--- src/rtl/ex_pkg.sv ---
// Shared definitions for the execute stage: control field positions,
// ALU op encodings, R-type function codes and multiply/divide op codes.
package ex_pkg;

    localparam int EX_REG_DST    = 3;
    localparam int EX_ALU_HI     = 2;
    localparam int EX_ALU_LO     = 1;
    localparam int EX_ALU_SRC    = 0;
    localparam int M_BRANCH      = 2;
    localparam int M_MEM_READ    = 1;
    localparam int M_MEM_WRITE   = 0;
    localparam int WB_REG_WRITE  = 1;
    localparam int WB_MEM_TO_REG = 0;

    typedef enum logic [1:0] {
        ALU_ADD   = 2'b00,
        ALU_SUB   = 2'b01,
        ALU_FUNCT = 2'b10
    } alu_op_e;

    // Low two funct bits of 18h..1Bh map directly onto this encoding
    typedef enum logic [1:0] {
        MD_MULT  = 2'b00,
        MD_MULTU = 2'b01,
        MD_DIV   = 2'b10,
        MD_DIVU  = 2'b11
    } md_op_e;

    localparam logic [5:0] F_SLL   = 6'h00;
    localparam logic [5:0] F_SRL   = 6'h02;
    localparam logic [5:0] F_SRA   = 6'h03;
    localparam logic [5:0] F_MFHI  = 6'h10;
    localparam logic [5:0] F_MTHI  = 6'h11;
    localparam logic [5:0] F_MFLO  = 6'h12;
    localparam logic [5:0] F_MTLO  = 6'h13;
    localparam logic [5:0] F_MULT  = 6'h18;
    localparam logic [5:0] F_MULTU = 6'h19;
    localparam logic [5:0] F_DIV   = 6'h1A;
    localparam logic [5:0] F_DIVU  = 6'h1B;
    localparam logic [5:0] F_ADD   = 6'h20;
    localparam logic [5:0] F_ADDU  = 6'h21;
    localparam logic [5:0] F_SUB   = 6'h22;
    localparam logic [5:0] F_SUBU  = 6'h23;
    localparam logic [5:0] F_AND   = 6'h24;
    localparam logic [5:0] F_OR    = 6'h25;
    localparam logic [5:0] F_XOR   = 6'h26;
    localparam logic [5:0] F_NOR   = 6'h27;
    localparam logic [5:0] F_SLT   = 6'h2A;
    localparam logic [5:0] F_SLTU  = 6'h2B;

endpackage

--- src/rtl/ex_muldiv.sv ---
// Iterative shift-add multiplier / restoring divider owning HI and LO.
// Signed ops iterate on magnitudes; the sign is applied on the last step.
module ex_muldiv
    import ex_pkg::*;
#(
    parameter int WIDTH     = 32,
    parameter int MD_CYCLES = 32
) (
    input  logic             clk,
    input  logic             rst,
    input  logic             i_start,
    input  md_op_e           i_md_op,
    input  logic [WIDTH-1:0] i_a,
    input  logic [WIDTH-1:0] i_b,
    input  logic             i_hi_we,
    input  logic             i_lo_we,
    input  logic [WIDTH-1:0] i_wdata,
    output logic             o_busy,
    output logic [WIDTH-1:0] o_hi,
    output logic [WIDTH-1:0] o_lo
);

    localparam int CW = $clog2(MD_CYCLES + 1);

    logic [CW-1:0]      r_cnt;
    logic               r_div;
    logic               r_neg_q;
    logic               r_neg_r;
    logic               r_dz;
    logic [WIDTH-1:0]   r_acc;
    logic [WIDTH-1:0]   r_mq;
    logic [WIDTH-1:0]   r_b;
    logic [WIDTH-1:0]   r_hi;
    logic [WIDTH-1:0]   r_lo;

    logic               w_signed;
    logic               w_sa;
    logic               w_sb;
    logic [WIDTH-1:0]   w_amag;
    logic [WIDTH-1:0]   w_bmag;
    logic [WIDTH:0]     w_sum;
    logic [WIDTH:0]     w_t;
    logic               w_ge;
    logic [WIDTH-1:0]   w_acc_n;
    logic [WIDTH-1:0]   w_mq_n;
    logic [WIDTH-1:0]   w_q;
    logic [WIDTH-1:0]   w_r;
    logic [2*WIDTH-1:0] w_prod;

    assign o_busy   = (r_cnt != '0);
    assign o_hi     = r_hi;
    assign o_lo     = r_lo;
    assign w_signed = (i_md_op == MD_MULT) || (i_md_op == MD_DIV);
    assign w_sa     = w_signed & i_a[WIDTH-1];
    assign w_sb     = w_signed & i_b[WIDTH-1];
    assign w_amag   = w_sa ? -i_a : i_a;
    assign w_bmag   = w_sb ? -i_b : i_b;

    assign w_sum = {1'b0, r_acc} + {1'b0, r_b};
    assign w_t   = {r_acc, r_mq[WIDTH-1]};
    assign w_ge  = (w_t >= {1'b0, r_b});

    always_comb begin
        w_acc_n = '0;
        w_mq_n  = '0;
        if (r_div) begin
            w_acc_n = w_ge ? (w_t[WIDTH-1:0] - r_b) : w_t[WIDTH-1:0];
            w_mq_n  = {r_mq[WIDTH-2:0], w_ge};
        end else if (r_mq[0]) begin
            w_acc_n = w_sum[WIDTH:1];
            w_mq_n  = {w_sum[0], r_mq[WIDTH-1:1]};
        end else begin
            w_acc_n = {1'b0, r_acc[WIDTH-1:1]};
            w_mq_n  = {r_acc[0], r_mq[WIDTH-1:1]};
        end
    end

    // Divide by zero: quotient all ones, remainder is the dividend
    assign w_prod = r_neg_q ? -{w_acc_n, w_mq_n} : {w_acc_n, w_mq_n};
    assign w_q    = r_dz ? '1 : (r_neg_q ? -w_mq_n : w_mq_n);
    assign w_r    = r_neg_r ? -w_acc_n : w_acc_n;

    always_ff @(posedge clk) begin
        if (rst) begin
            r_cnt   <= '0;
            r_div   <= 1'b0;
            r_neg_q <= 1'b0;
            r_neg_r <= 1'b0;
            r_dz    <= 1'b0;
            r_acc   <= '0;
            r_mq    <= '0;
            r_b     <= '0;
            r_hi    <= '0;
            r_lo    <= '0;
        end else begin
            if (i_start && !o_busy) begin
                r_cnt   <= CW'(MD_CYCLES);
                r_div   <= (i_md_op == MD_DIV) || (i_md_op == MD_DIVU);
                r_neg_q <= w_sa ^ w_sb;
                r_neg_r <= w_sa;
                r_dz    <= (i_b == '0);
                r_acc   <= '0;
                r_mq    <= w_amag;
                r_b     <= w_bmag;
            end else if (o_busy) begin
                r_cnt <= r_cnt - CW'(1);
                r_acc <= w_acc_n;
                r_mq  <= w_mq_n;
                if (r_cnt == CW'(1)) begin
                    if (r_div) begin
                        r_hi <= w_r;
                        r_lo <= w_q;
                    end else begin
                        r_hi <= w_prod[2*WIDTH-1:WIDTH];
                        r_lo <= w_prod[WIDTH-1:0];
                    end
                end
            end
            if (i_hi_we) r_hi <= i_wdata;
            if (i_lo_we) r_lo <= i_wdata;
        end
    end

endmodule

--- src/rtl/ex_stage.sv ---
// MIPS R2000 execute stage: ALU, shifter, destination select, HI/LO
// multiply/divide and the EX/MEM pipeline register.
module ex_stage
    import ex_pkg::*;
#(
    parameter int WIDTH     = 32,
    parameter int MD_CYCLES = 32
) (
    input  logic             clk,
    input  logic             rst,
    input  logic [3:0]       i_ex,
    input  logic [2:0]       i_m,
    input  logic [1:0]       i_wb,
    input  logic [4:0]       i_rt,
    input  logic [4:0]       i_rd,
    input  logic [WIDTH-1:0] i_imm,
    input  logic [WIDTH-1:0] i_data_1,
    input  logic [WIDTH-1:0] i_data_2,
    input  logic [WIDTH-1:0] i_pc_branch,
    output logic [WIDTH-1:0] o_alu_result,
    output logic             o_zero,
    output logic [WIDTH-1:0] o_mem_wdata,
    output logic [4:0]       o_write_register,
    output logic [2:0]       o_m_out,
    output logic [1:0]       o_wb_out,
    output logic [WIDTH-1:0] o_pc_branch_out,
    output logic             o_overflow,
    output logic             o_stall
);

    logic [1:0]       w_alu_op;
    logic [5:0]       w_funct;
    logic [4:0]       w_shamt;
    logic [WIDTH-1:0] w_b;
    logic [WIDTH-1:0] w_sum;
    logic [WIDTH-1:0] w_diff;
    logic [WIDTH-1:0] w_result;
    logic [WIDTH-1:0] w_hi;
    logic [WIDTH-1:0] w_lo;
    logic             w_add_ovf;
    logic             w_sub_ovf;
    logic             w_ovf;
    logic             w_kill_wb;
    logic             w_md;
    logic             w_mthi;
    logic             w_mtlo;
    logic             w_hilo;
    logic             w_busy;
    logic             w_stall;

    logic [WIDTH-1:0] r_alu_result;
    logic             r_zero;
    logic [WIDTH-1:0] r_mem_wdata;
    logic [4:0]       r_write_register;
    logic [2:0]       r_m;
    logic [1:0]       r_wb;
    logic [WIDTH-1:0] r_pc_branch;
    logic             r_overflow;

    assign w_alu_op = i_ex[EX_ALU_HI:EX_ALU_LO];
    assign w_funct  = i_imm[5:0];
    assign w_shamt  = i_imm[10:6];
    assign w_b      = i_ex[EX_ALU_SRC] ? i_imm : i_data_2;
    assign w_sum    = i_data_1 + w_b;
    assign w_diff   = i_data_1 - w_b;

    assign w_add_ovf = (i_data_1[WIDTH-1] == w_b[WIDTH-1]) &&
                       (w_sum[WIDTH-1] != i_data_1[WIDTH-1]);
    assign w_sub_ovf = (i_data_1[WIDTH-1] != w_b[WIDTH-1]) &&
                       (w_diff[WIDTH-1] != i_data_1[WIDTH-1]);

    always_comb begin
        w_result  = w_sum;
        w_ovf     = 1'b0;
        w_kill_wb = 1'b0;
        w_md      = 1'b0;
        w_mthi    = 1'b0;
        w_mtlo    = 1'b0;
        w_hilo    = 1'b0;
        case (w_alu_op)
            ALU_SUB: w_result = w_diff;
            ALU_FUNCT: begin
                case (w_funct)
                    F_ADD: begin
                        w_ovf     = w_add_ovf;
                        w_kill_wb = w_add_ovf;
                    end
                    F_ADDU: w_result = w_sum;
                    F_SUB: begin
                        w_result  = w_diff;
                        w_ovf     = w_sub_ovf;
                        w_kill_wb = w_sub_ovf;
                    end
                    F_SUBU: w_result = w_diff;
                    F_AND:  w_result = i_data_1 & w_b;
                    F_OR:   w_result = i_data_1 | w_b;
                    F_XOR:  w_result = i_data_1 ^ w_b;
                    F_NOR:  w_result = ~(i_data_1 | w_b);
                    F_SLT: w_result = {{(WIDTH-1){1'b0}},
                                       $signed(i_data_1) < $signed(w_b)};
                    F_SLTU: w_result = {{(WIDTH-1){1'b0}}, i_data_1 < w_b};
                    F_SLL:  w_result = i_data_2 << w_shamt;
                    F_SRL:  w_result = i_data_2 >> w_shamt;
                    F_SRA:  w_result = $signed(i_data_2) >>> w_shamt;
                    F_MFHI: begin
                        w_result = w_hi;
                        w_hilo   = 1'b1;
                    end
                    F_MFLO: begin
                        w_result = w_lo;
                        w_hilo   = 1'b1;
                    end
                    F_MTHI: begin
                        w_mthi    = 1'b1;
                        w_hilo    = 1'b1;
                        w_kill_wb = 1'b1;
                    end
                    F_MTLO: begin
                        w_mtlo    = 1'b1;
                        w_hilo    = 1'b1;
                        w_kill_wb = 1'b1;
                    end
                    F_MULT, F_MULTU, F_DIV, F_DIVU: begin
                        w_md      = 1'b1;
                        w_hilo    = 1'b1;
                        w_kill_wb = 1'b1;
                    end
                    default: begin
                        w_result  = '0;
                        w_kill_wb = 1'b1;
                    end
                endcase
            end
            default: w_result = w_sum;
        endcase
    end

    assign w_stall = w_busy & w_hilo;
    assign o_stall = w_stall;

    ex_muldiv #(
        .WIDTH    (WIDTH),
        .MD_CYCLES(MD_CYCLES)
    ) u_muldiv (
        .clk    (clk),
        .rst    (rst),
        .i_start(w_md),
        .i_md_op(md_op_e'(w_funct[1:0])),
        .i_a    (i_data_1),
        .i_b    (i_data_2),
        .i_hi_we(w_mthi & ~w_busy),
        .i_lo_we(w_mtlo & ~w_busy),
        .i_wdata(i_data_1),
        .o_busy (w_busy),
        .o_hi   (w_hi),
        .o_lo   (w_lo)
    );

    always_ff @(posedge clk) begin
        if (rst) begin
            r_alu_result     <= '0;
            r_zero           <= 1'b0;
            r_mem_wdata      <= '0;
            r_write_register <= '0;
            r_m              <= '0;
            r_wb             <= '0;
            r_pc_branch      <= '0;
            r_overflow       <= 1'b0;
        end else begin
            r_alu_result     <= w_result;
            r_zero           <= (w_result == '0);
            r_mem_wdata      <= i_data_2;
            r_write_register <= i_ex[EX_REG_DST] ? i_rd : i_rt;
            r_m              <= (w_stall || w_md) ? '0 : i_m;
            r_wb             <= (w_stall || w_kill_wb) ? '0 : i_wb;
            r_pc_branch      <= i_pc_branch;
            r_overflow       <= w_ovf & ~w_stall;
        end
    end

    assign o_alu_result     = r_alu_result;
    assign o_zero           = r_zero;
    assign o_mem_wdata      = r_mem_wdata;
    assign o_write_register = r_write_register;
    assign o_m_out          = r_m;
    assign o_wb_out         = r_wb;
    assign o_pc_branch_out  = r_pc_branch;
    assign o_overflow       = r_overflow;

endmodule

--- config.mk ---
export PLATFORM = ihp-sg13g2
export DESIGN_NAME = ex_stage
export DESIGN_NICKNAME = d
export VERILOG_FILES = /design/src/rtl/ex_pkg.sv /design/src/rtl/ex_muldiv.sv /design/src/rtl/ex_stage.sv
export SDC_FILE = /design/constraint.sdc
export NUM_CORES = 1
export LEC_CHECK = 0
export BUFFER_PORTS_ARGS = -buffer_cell sg13g2_buf_2
export CAP_MARGIN = 20
export CORE_UTILIZATION = 40
export DETAILED_ROUTE_END_ITERATION = 8
export GPL_TIMING_DRIVEN = 1
export PLACE_DENSITY = 0.65
export SLEW_MARGIN = 20
export SYNTH_ARGS = -nofsm -noshare
export SYNTH_HDL_FRONTEND = slang
export SYNTH_HIERARCHICAL = 1
export SYNTH_SLANG_ARGS = --single-unit
--- constraint.sdc ---
create_clock -name clk -period 8.8 [get_ports clk]
set_clock_uncertainty 0.2 [all_clocks]
set_input_delay 1.76 -clock clk [delete_from_list [all_inputs] [get_ports clk]]
set_output_delay 1.76 -clock clk [all_outputs]
set_load 0.005 [all_outputs]
Word level (Yosys, flattened, before mapping). Index checks and enable logic that the tools add are counted.

Equality and inequality tests: 31. Magnitude comparators: 3. Add/subtract/negate cells: 10. Reduce and logical (&&, ||, !) cells: 28. Multiplexer cells: 41. Shift-type cells: 3. Bitwise logic cells: 13.

Operator list (count): 2-to-1 mux 32 bit (23); one-hot mux 32 bit (13 select lines) (1); negation 32 bit (4); zero test 32 bit (2); less-than comparator 32 bit (2); 2-to-1 mux 64 bit (1); negation 64 bit (1); one-hot mux 32 bit (2 select lines) (1); subtractor 32 bit (2); equality test 6 bit (second input constant) (10); equality test 6 x 5 -> 1 bit (second input constant) (8); adder 32 x 32 -> 33 bit (1); >= comparator 33 x 32 -> 1 bit (1); adder 32 bit (1); AND 32 bit (1); NOT 32 bit (1); OR 32 bit (1); << shifter 32 x 5 -> 32 bit (1); >> shifter 32 x 5 -> 32 bit (1); >>> shifter 32 x 5 -> 32 bit (1); bitwise XOR 32 bit (1); OR reduction 8 bit (2); OR reduction 13 bit (1); equality test 6 x 2 -> 1 bit (second input constant) (2); other kinds (25) (59).

Logic and storage cells: 148. Output and inout port bits: 109. Input bits: 149. Bits in registers: 278.

Longest topological paths before layout. Gate-level depths: netlist of the first run.

Depth in word-level cells: 11. Gate-level depth with buffers: 26.

By module. Netlist of the first run, hierarchy kept.

By module, submodules not included: ex_muldiv (cells each 2792, area each 33610.6 µm², times used 1); ex_stage (cells each 2077, area each 26138.4 µm², times used 1).

Least setup slack after synthesis of the first run. OpenSTA, ideal clock, no wires.

Path type: input-to-reg. Start point: input i_imm[6]. End point: register r_zero (netlist: o_zero). Arrival time: 4378 ps. Slack: 4102 ps. Stages: 17. Path buffers: 3. Required time: 8480 ps. Path through: buf_2 buf_2 buf_1 mux4_1 mux2_1 mux2_1 a221oi_1 a21o_1 and4_1 nand4_1 nor4_1 and4_1 and4_1 and4_1 nand4_1 nor4_1 and4_1.

Cells in the longest elaborated chain, start to end: 6.

RTL lines: from (decl) (line ex_stage.sv:16) `input logic [WIDTH-1:0] i_imm,`; branches (longest 4 deep; another with subtractor 32 bit); one-hot mux 32 bit (2 select lines) * (line ex_stage.sv:80) `case (w_alu_op)`; zero test 32 bit * (line ex_stage.sv:171) `r_zero <= (w_result == '0);`; to (signal assigned) (line ex_stage.sv:171); to (decl) (line ex_stage.sv:52) `logic r_zero;`.

Every way passes the cells marked *. A chain may end at the register's enable or synchronous reset.

Worst setup path in the final report of the first run.
Start point: input i_ex[0]. End point: register r_wb[1] (netlist: o_wb_out[1]).

Cells in the longest elaborated chain, start to end: 8.

RTL lines: from (decl) (line ex_stage.sv:11) `input logic [3:0] i_ex,`; 2-to-1 mux 32 bit * (line ex_stage.sv:63) `assign w_b = i_ex[EX_ALU_SRC] ? i_imm : i_data_2;`; adder 32 bit / subtractor 32 bit (equally long branches) (line ex_stage.sv:64, ex_stage.sv:65); != test 1 bit (on tied branches) (line ex_stage.sv:68, ex_stage.sv:70); logical AND 1 bit (on tied branches) (line ex_stage.sv:67, ex_stage.sv:69); one-hot mux 1 bit (3 select lines) * (line ex_stage.sv:83) `case (w_funct)`; 2-to-1 mux 1 bit * (line ex_stage.sv:80); logical OR 1 bit * (line ex_stage.sv:175) `r_wb <= (w_stall || w_kill_wb) ? '0 : i_wb;`; OR reduction 2 bit (no source line) *; to (signal assigned) (line ex_stage.sv:175); to (decl) (line ex_stage.sv:56) `logic [1:0] r_wb;`.

Mark *: on every way between the ends. The rest lies on a longest branch, timed or not.

==> reports/results.tsv, run 1 <==
metric	value	unit
gp_congestion	0.677	
max_freq	0.176	GHz
ys_ff_latch	278	
drive_gt1_frac	0.0658	
min_from	u_muldiv/r_dz	
synth_top_area_share	0.228	
cts.sinks	278	
track_usage	0.131	
synth-main-ff-cell	dfrbpq_1	
max_cap_viol_count	0	
hold_violations	0	
htree_levels	3	
criticalPathCategory	input pin to flip-flop	
startpoint_type	input pin	
route.detailed.drc	0	
critPathSlowestCell	o21ai_1	
syn_inst	4869	
maxSlewHeadroom	0.699	
tap_cells	0	
worst_pin_slew	0.755	ns
slowest_delay	0.34	ns
antenna_found_initial	2	
p_int	3.26	mW
ios	258	
pwr-share-clk	0.264	
nNetsFinal	5436	
max-clock-path-buffers	3	
start_util	0.406	
postSynthAreaPerCell	12.3	sq um
drtPass1Iterations	5	
hold_end	u_muldiv/r_dz	
area_growth	7.66	%
ant_nets	0	
synth_common_cells	522 x nor2_1, 475 x buf_1, 405 x o21ai_1	
rsz0062_at_grt	false	
grt_max_degree	9	
worstSkewPairLatency	0.29	ns
io_buffers	257	
hold_depth	2	
yosys.area.top_type	dfrbpq_1	
synth.distinct_cells	41	
place_ws	2.99	ns
die_y	422	um
yosysWarnings	4	
cts_resized	0	
vdd_drop_max	3150	uV
cts_root_buf	buf_16	
cts_setup_buffers	0	
syn_area	59800	sq um
antennaDiodeCount	0	
synth_area_leaders	dfrbpq_1 23%, nor2_1 6.3%, mux2_1 6.3%	
drv_fanout	0	
p_comb_frac	0.313	
rrSetupSlack	4.27	ns
synth_seq_area_share	0.228	
crit_chain	buf_2 -> buf_1 -> buf_1 -> buf_1 -> mux2_1 -> buf_1 -> and3_1 -> nor4_1 -> a221oi_1 -> nand3_1 -> a221oi_1 -> a221oi_1 -> o21ai_1 -> a221oi_1 -> nor3_2 -> a21oi_2 -> o21ai_1 -> nand3b_1 -> a22oi_1 -> and4_1	
required	8.77	ns
path_max_fanout	8	
overflow	0	
critPathCaptureType	flip-flop	
setup_viol	0	
worstPathArrival	5.65	ns
num_rows	101	
fill_cells	9363	
r2r-end	u_muldiv/o_hi[28]	
path_delay_family	compound AO/OA/AOI/OAI gates	
die_x	422	um
p_leak	5430	nW
switching_share	0.308	
synth_most_common_cell	nor2_1	
finalMaxSlewViolations	0	
p_sw	1.45	mW
outcome	completed	
worstHoldPathType	flip-flop to flip-flop	
routedWlPerCell	35.4	um
coreArea	147000	sq um
num_vias	37500	
die_area	178000	sq um
wl	187	mm
grt_pass1_vias	34600	
cts_tree	built	
period_needed	5.68	ns
clk_pin_slew	0.03	ns
hold_buffers	0	
dpl.hpwl	156	mm
worst-path-buf-inv	5	
drt_iter0_drc	3717	
tns	0	ns
viasPerCell	7.08	
numCtsBuffers	44	
grt_pass1_wl	268	mm
reg2regPathDepth	18	
post-route-period-util	0.646	
powerDensity	73.4	nW/um^2
setup_slack	3.12	ns
worst_r2r_startpoint	u_muldiv/r_b[1]	
p_seq_frac	0.423	
-- stage by stage --
step           hold WS (ns)  area, sq um  total power, mW  utilization  cells
2_1_floorplan        0.0633        61800             3.03            -   5145
3_3_place_gp         0.0932        62100             3.43        0.421   5241
3_5_place_dp          0.102        62100             3.44        0.421   5241
4_1_cts               0.110        64300             4.69        0.437   5292
5_1_grt               0.125        64300             4.91        0.437   5292
6_report              0.119        64300             4.72        0.437   5292
-- layer usage --
| metal | global-route usage | up-vias | wire length (um) |
|---|---|---|---|
| Metal1 | - | 17600 | - |
| Metal2 | 0.305 | 17500 | 82000 |
| Metal3 | 0.211 | 2330 | 83700 |
| Metal4 | 0.0190 | 95 | 21000 |
| Metal5 | 0.0000574 | - | 717 |
-- tightest hold or removal path, stage by stage, from the launching register on --
cell and delay [ns]:
dfrbpq_1 0.20, nand2_1 0.04, o21ai_1 0.04
-- registers in the layout, summed over array words and instances (netlist names) --
| name | cells |
|---|---|
| o_zero | 1 |
| o_wb_out | 2 |
| u_muldiv/o_lo | 32 |
| o_m_out | 3 |
| o_overflow | 1 |
| u_muldiv/o_hi | 32 |
| u_muldiv/r_neg_q | 1 |
| u_muldiv/r_b | 32 |
| u_muldiv/r_dz | 1 |
| u_muldiv/r_cnt | 6 |
| o_pc_branch_out | 32 |
| u_muldiv/r_div | 1 |
| u_muldiv/r_neg_r | 1 |
| o_write_register | 5 |
| o_mem_wdata | 32 |
| u_muldiv/r_mq | 32 |
| o_alu_result | 32 |
| u_muldiv/r_acc | 32 |
-- worst max-delay path by stage --
stage	cells after the start	to	startpoint
finish	20	o_wb_out[1]	i_ex[0]
global route	20	o_wb_out[1]	i_ex[0]
CTS	20	o_wb_out[1]	i_ex[0]
detailed placement	20	o_wb_out[1]	i_ex[0]
global placement	20	o_wb_out[0]	i_ex[0]
floorplan	17	o_zero	i_imm[6]
-- power by group through the flow --
stage                     clock network [mW]  logic [mW]  registers, mW
after floorplan                            0        1.06           1.97
after global routing                    1.30        1.60           2.01
after detailed placement                   0        1.43           2.01
final                                   1.25        1.48           2.00
after global placement                     0        1.42           2.01
after CTS                               1.25        1.44           2.00
-- cell type report --
type	instances	area [sq um]	share of cell area
Multi-Input combinational cell	3792	39800	0.618
Sequential cell	278	13600	0.212
Timing Repair Buffer	744	5870	0.0912
Clock buffer	49	2220	0.0345
Tie cell	278	2020	0.0314
Inverter	149	815	0.0127
Clock inverter	2	10.9	0.000169
-- cell families after synthesis --
| logic type | after synthesis | synth area share |
|---|---|---|
| compound gates | 1063 | 0.182 |
| xor+xnor | 276 | 0.0671 |
| buf+inv | 797 | 0.106 |
| flops | 278 | 0.228 |
| mux | 246 | 0.0874 |
| other cells | 2 | 0.000243 |
| simple gates | 2207 | 0.329 |
-- layout by cell type, fill, tap and decap left out, types with 130 or more instances in the layout --
cell type | Yosys | routed
nor3_1 | 235 | 235
mux2_1 | 208 | 208
nor2b_1 | 186 | 186
xnor2_1 | 217 | 217
dfrbpq_1 | 278 | 278
o21ai_1 | 405 | 405
tiehi | 2 | 278
buf_1 | 475 | 487
nor2_1 | 522 | 522
nand2_1 | 392 | 392
nand3_1 | 178 | 178
buf_2 | 118 | 257
and2_1 | 130 | 130
inv_1 | 147 | 149
a21oi_1 | 320 | 320
(Power assumes the default switching activity.)
==> run 2: changes to the inputs <==
- PLACE_DENSITY: 0.65 -> 0.67
- clock period: 8.8 -> 4.8 ns (I/O delays scaled with it)
==> reports/results.tsv, run 2 (synthesized netlist as in run 1, its figures left out) <==
metric	value	unit	change
num_vias	37800		+0.81%
area_growth	8.24	%	
antenna_found_initial	4		+2
path_max_fanout	8		unchanged
final_util	0.439		+0.00235
tap_cells	0		unchanged
drv_fanout	0		unchanged
critPathCaptureType	flip-flop		
gp_congestion	0.694		+2.6%
overflow	0		unchanged
hold_depth	2		unchanged
path_common_cell	and4_1		
cts.sinks	278		unchanged
route.metal4.wl	21.8	mm	+3.9%
maxSlewHeadroom	0.664		-0.0347
required	4.78	ns	-3.99 ns
routedWlPerCell	35.7	um	+0.91%
tns	0	ns	unchanged
drt_iter0_drc	3622		-2.6%
rrSetupSlack	0.56	ns	-3.71 ns
slowest_delay	0.29	ns	-0.05 ns
grt_pass1_wl	272	mm	+1.6%
hold_buffers	0		unchanged
route.metal3.wl	85.4	mm	+2.1%
r2r-end	u_muldiv/o_hi[19]		
startpoint_type	input pin		
critPathSlowestCell	a21oi_1		
wl	190	mm	+1.6%
ant_nets	0		unchanged
powerDensity	134	nW/um^2	+83%
criticalPathCategory	input pin to flip-flop		
period_needed	4.26	ns	
grt_max_degree	9		unchanged
die_area	178000	sq um	unchanged
worstHoldPathType	flip-flop to flip-flop		
path_delay_family	simple AND/OR/NAND/NOR gates		
vdd_drop_max	3360	uV	+6.7%
rsz0062_at_grt	false		
nNetsFinal	5475		+0.72%
start_util	0.406		unchanged
worst_pin_slew	0.842	ns	+0.0871 ns
max_cap_viol_count	0		unchanged
clk_pin_slew	0.03	ns	about the same
route.detailed.drc	0		unchanged
ios	258		unchanged
wirelength_metal2	81.8	mm	-0.27%
cts_setup_buffers	0		unchanged
htree_levels	3		unchanged
drtPass1Iterations	7		+2
die_y	422	um	unchanged
max-clock-path-buffers	3		unchanged
post-route-period-util	0.888		
cts_tree	built		
cts_root_buf	buf_16		
outcome	completed		
worst_r2r_startpoint	u_muldiv/r_acc[0]		
worstSkewPairLatency	0.29	ns	about the same
numCtsBuffers	44		unchanged
grt_pass1_vias	35100		+1.4%
worstPathArrival	4.24	ns	-1.41 ns
crit_chain	buf_2 -> buf_2 -> buf_2 -> buf_1 -> buf_1 -> a21oi_1 -> o21ai_1 -> a21oi_1 -> a21oi_1 -> or3_1 -> nand3b_1 -> a221oi_1 -> and4_1 -> and4_1 -> and4_1 -> nand4_1 -> nor4_1 -> and4_1		
finalMaxSlewViolations	0		unchanged
viasPerCell	7.09		about the same
max_freq	0.235	GHz	
reg2regPathDepth	16		-2
io_buffers	257		unchanged
drive_gt1_frac	0.0713		+0.00553
worst-path-buf-inv	5		unchanged
coreArea	147000	sq um	unchanged
num_rows	101		unchanged
hold_end	u_muldiv/r_dz		
setup_viol	0		unchanged
dpl.hpwl	159	mm	+1.6%
p_leak	5400	nW	-0.46%
cts_resized	0		unchanged
track_usage	0.133		+0.00235
hold_violations	0		unchanged
layout_common_cells	522 x nor2_1, 495 x buf_1, 405 x o21ai_1, 392 x nand2_1, 320 x a21oi_1		
final_common_cell	nor2_1		
die_x	422	um	unchanged
antennaDiodeCount	0		unchanged
min_from	u_muldiv/r_dz		
## run 2: changes by cell type in the layout (fill, tap and decap cells not counted), sizes merged
cell and change:
buf +39, inv -1
## run 2: area by class of cell
| class | count | area [sq um] |
|---|---|---|
| clock inverter | 1 | 7.26 |
| fill | 9380 | 82700 |
| inverter | 149 | 815 |
| tie | 278 | 2020 |
| multi-input combinational | 3792 | 39800 |
| timing repair buffer | 783 | 6220 |
| clock buffer | 49 | 2220 |
| sequential | 278 | 13600 |
## run 2: worst max path at each step
stage	end	slack, ns	from	depth (start not counted)
final	o_zero	0.54	i_ex[0]	18
after global routing	u_muldiv/o_hi[19]	0.22	u_muldiv/r_acc[0]	16
after CTS	u_muldiv/o_hi[31]	0.60	u_muldiv/r_acc[0]	16
after detailed placement	o_zero	0.36	i_ex[0]	18
after global placement	o_zero	0.41	i_ex[0]	19
after floorplan	o_zero	0.90	i_imm[6]	17
## run 2: through the flow
step | hold slack, ns | instances | area (sq um) | total power [mW] | setup slack (ns)
after global placement | 0.0820 | 5280 | 62400 | 6.31 | 0.410
after floorplan | 0.0633 | 5145 | 61800 | 5.55 | 0.902
final | 0.0979 | 5330 | 64700 | 8.69 | 0.540
after detailed placement | 0.0849 | 5280 | 62400 | 6.34 | 0.363
after CTS | 0.0937 | 5330 | 64700 | 8.62 | 0.604
after global routing | 0.122 | 5330 | 64700 | 9.04 | 0.220
## run 2: per-layer routing
metal,GRT usage,share of wire,vias to the layer above
Metal1,-,-,17700
Metal2,0.301,0.43,17600
Metal3,0.216,0.45,2398
Metal4,0.0245,0.11,131
Metal5,0.00134,0.0075,-
## run 2: worst reg2reg max path, stage by stage, from the launching register on
cell and delay [ns]:
dfrbpq_1 0.31, nand2b_2 0.11, a221oi_1 0.44, o21ai_1 0.25
a21oi_2 0.26, o21ai_1 0.18, nand4_1 0.15, buf_1 0.18
nand3_1 0.11, a221oi_1 0.45, nand3_1 0.28, nor4_1 0.39
nand2_1 0.21, o21ai_1 0.15, xor2_1 0.17, nand2_1 0.19
a21oi_1 0.10
## run 2: power by group
group / total (mW) / switching (mW) / internal, mW
sequential: 3.67 / 0.148 / 3.52
combinational: 2.73 / 1.74 / 0.989
clock: 2.29 / 0.795 / 1.49
total: 8.69 / 2.69 / 5.99
==> run 3: changes to the inputs <==
- CORE_ASPECT_RATIO: unset -> 1.2
==> reports/results.tsv, run 3 (synthesized netlist as in run 1, its figures left out) <==
metric	value	unit	change
startpoint_type	input pin		
ant_nets	0		unchanged
cts.sinks	278		unchanged
pwr-share-clk	0.264		about the same
powerDensity	135	nW/um^2	+0.17%
io_buffers	257		unchanged
cts_root_buf	buf_16		
overflow	0		unchanged
layout_common_cells	534 x buf_1, 522 x nor2_1, 405 x o21ai_1, 392 x nand2_1, 320 x a21oi_1		
final_cell_count_no_fill	5351		+0.39%
worst_pin_slew	0.811	ns	-0.0305 ns
finalMaxSlewViolations	0		unchanged
tns	0	ns	unchanged
maxSlewHeadroom	0.676		+0.0122
worstPathArrival	4.36	ns	+0.12 ns
grt_pass1_vias	34500		-1.7%
p_int	6.00	mW	about the same
num_rows	111		+9.9%
tap_cells	0		unchanged
antennaDiodeCount	0		unchanged
critPathCaptureType	flip-flop		
vdd_drop_max	3880	uV	+15%
drive_gt1_frac	0.0677		-0.00364
grt_max_degree	9		unchanged
drv_fanout	0		unchanged
track_usage	0.133		-0.000713
total_power	8.72	mW	+0.37%
die_x	388	um	-8.0%
required	4.77	ns	about the same
numCtsBuffers	44		unchanged
die_area	178000	sq um	about the same
p_seq_frac	0.421		about the same
outcome	completed		
coreArea	148000	sq um	+0.33%
worstHoldPathType	flip-flop to flip-flop		
p_leak	5430	nW	+0.45%
dpl.hpwl	159	mm	-0.16%
cts_resized	0		unchanged
area_growth	8.46	%	
cts_tree	built		
post-route-period-util	0.915		+0.0273
htree_levels	3		unchanged
ios	258		unchanged
cts_setup_buffers	0		unchanged
die_y	458	um	+8.8%
dp.cells	5301		+0.40%
setup_viol	0		unchanged
routedWlPerCell	35.4	um	-0.95%
num_vias	38200		+1.0%
path_max_fanout	8		unchanged
hold_buffers	0		unchanged
p_comb_frac	0.315		about the same
viasPerCell	7.14		+0.65%
drt_iter0_drc	3706		+2.3%
nNetsFinal	5496		+0.38%
clk_pin_slew	0.03	ns	about the same
max_cap_viol_count	0		unchanged
gp_congestion	0.638		-8.0%
criticalPathCategory	input pin to flip-flop		
wl	189	mm	-0.56%
worstSkewPairLatency	0.29	ns	about the same
period_needed	4.39	ns	+0.131 ns
grt_pass1_wl	270	mm	-0.88%
drtPass1Iterations	7		unchanged
max_freq	0.228	GHz	-3.0%
max-clock-path-buffers	3		unchanged
route.detailed.drc	0		unchanged
final_util	0.438		-0.000583
hold_violations	0		unchanged
switching_share	0.311		+0.00192
antenna_found_initial	4		unchanged
final_common_cell	buf_1		
p_sw	2.71	mW	+0.99%
start_util	0.404		-0.00134
hold_slack	0.108	ns	+0.00981 ns
rsz0062_at_grt	false		
[run 3: worst max-delay path, stage by stage]
cell and delay (ns):
buf_2 0.10, buf_2 0.15, mux2_1 0.17, buf_1 0.18
nor2b_1 0.26, a21o_1 0.28, a221oi_1 0.15, or4_1 0.29
a21oi_1 0.31, or3_1 0.18, nand3b_1 0.08, a221oi_1 0.20
and4_1 0.24, and4_1 0.19, and4_1 0.19, nand4_1 0.12
nor4_1 0.13, and4_1 0.18
[run 3: final timing paths]
kind         slack (ns)  depth (start not counted)            start           endpoint
max reg2reg        0.60                         17  u_muldiv/r_b[0]  u_muldiv/o_hi[20]
min reg2reg        0.11                          2    u_muldiv/r_dz      u_muldiv/r_dz
min                0.11                          2    u_muldiv/r_dz      u_muldiv/r_dz
max                0.41                         18          i_ex[0]             o_zero
[run 3: final cells by class]
| class | count | area (sq um) |
|---|---|---|
| sequential | 278 | 13600 |
| clock inverter | 1 | 7.26 |
| fill | 9424 | 83000 |
| timing repair buffer | 804 | 6340 |
| tie | 278 | 2020 |
| multi-input combinational | 3792 | 39800 |
| clock buffer | 49 | 2220 |
| inverter | 149 | 815 |
[run 3: power by group through the flow]
| stage | Clock (mW) | Combinational, mW | Sequential, mW |
|---|---|---|---|
| finish | 2.30 | 2.75 | 3.67 |
| global route | 2.40 | 2.98 | 3.69 |
| CTS | 2.31 | 2.69 | 3.67 |
| detailed placement | 0 | 2.68 | 3.69 |
| global placement | 0 | 2.66 | 3.69 |
| floorplan | 0 | 1.95 | 3.60 |
[run 3: routing by layer]
layer   wire [um]  global-route usage  vias to the layer above
Metal1          -                   -                    17700
Metal2      85500               0.322                    17900
Metal3      77500               0.193                     2456
Metal4      25600              0.0287                       99
Metal5        758            0.000308                        -
[run 3: through the flow]
stage | area (sq um) | setup slack [ns]
after CTS | 64800 | 0.553
after global placement | 62600 | 0.286
after detailed placement | 62600 | 0.194
after global routing | 64800 | 0.206
final | 64800 | 0.409
after floorplan | 61800 | 0.902
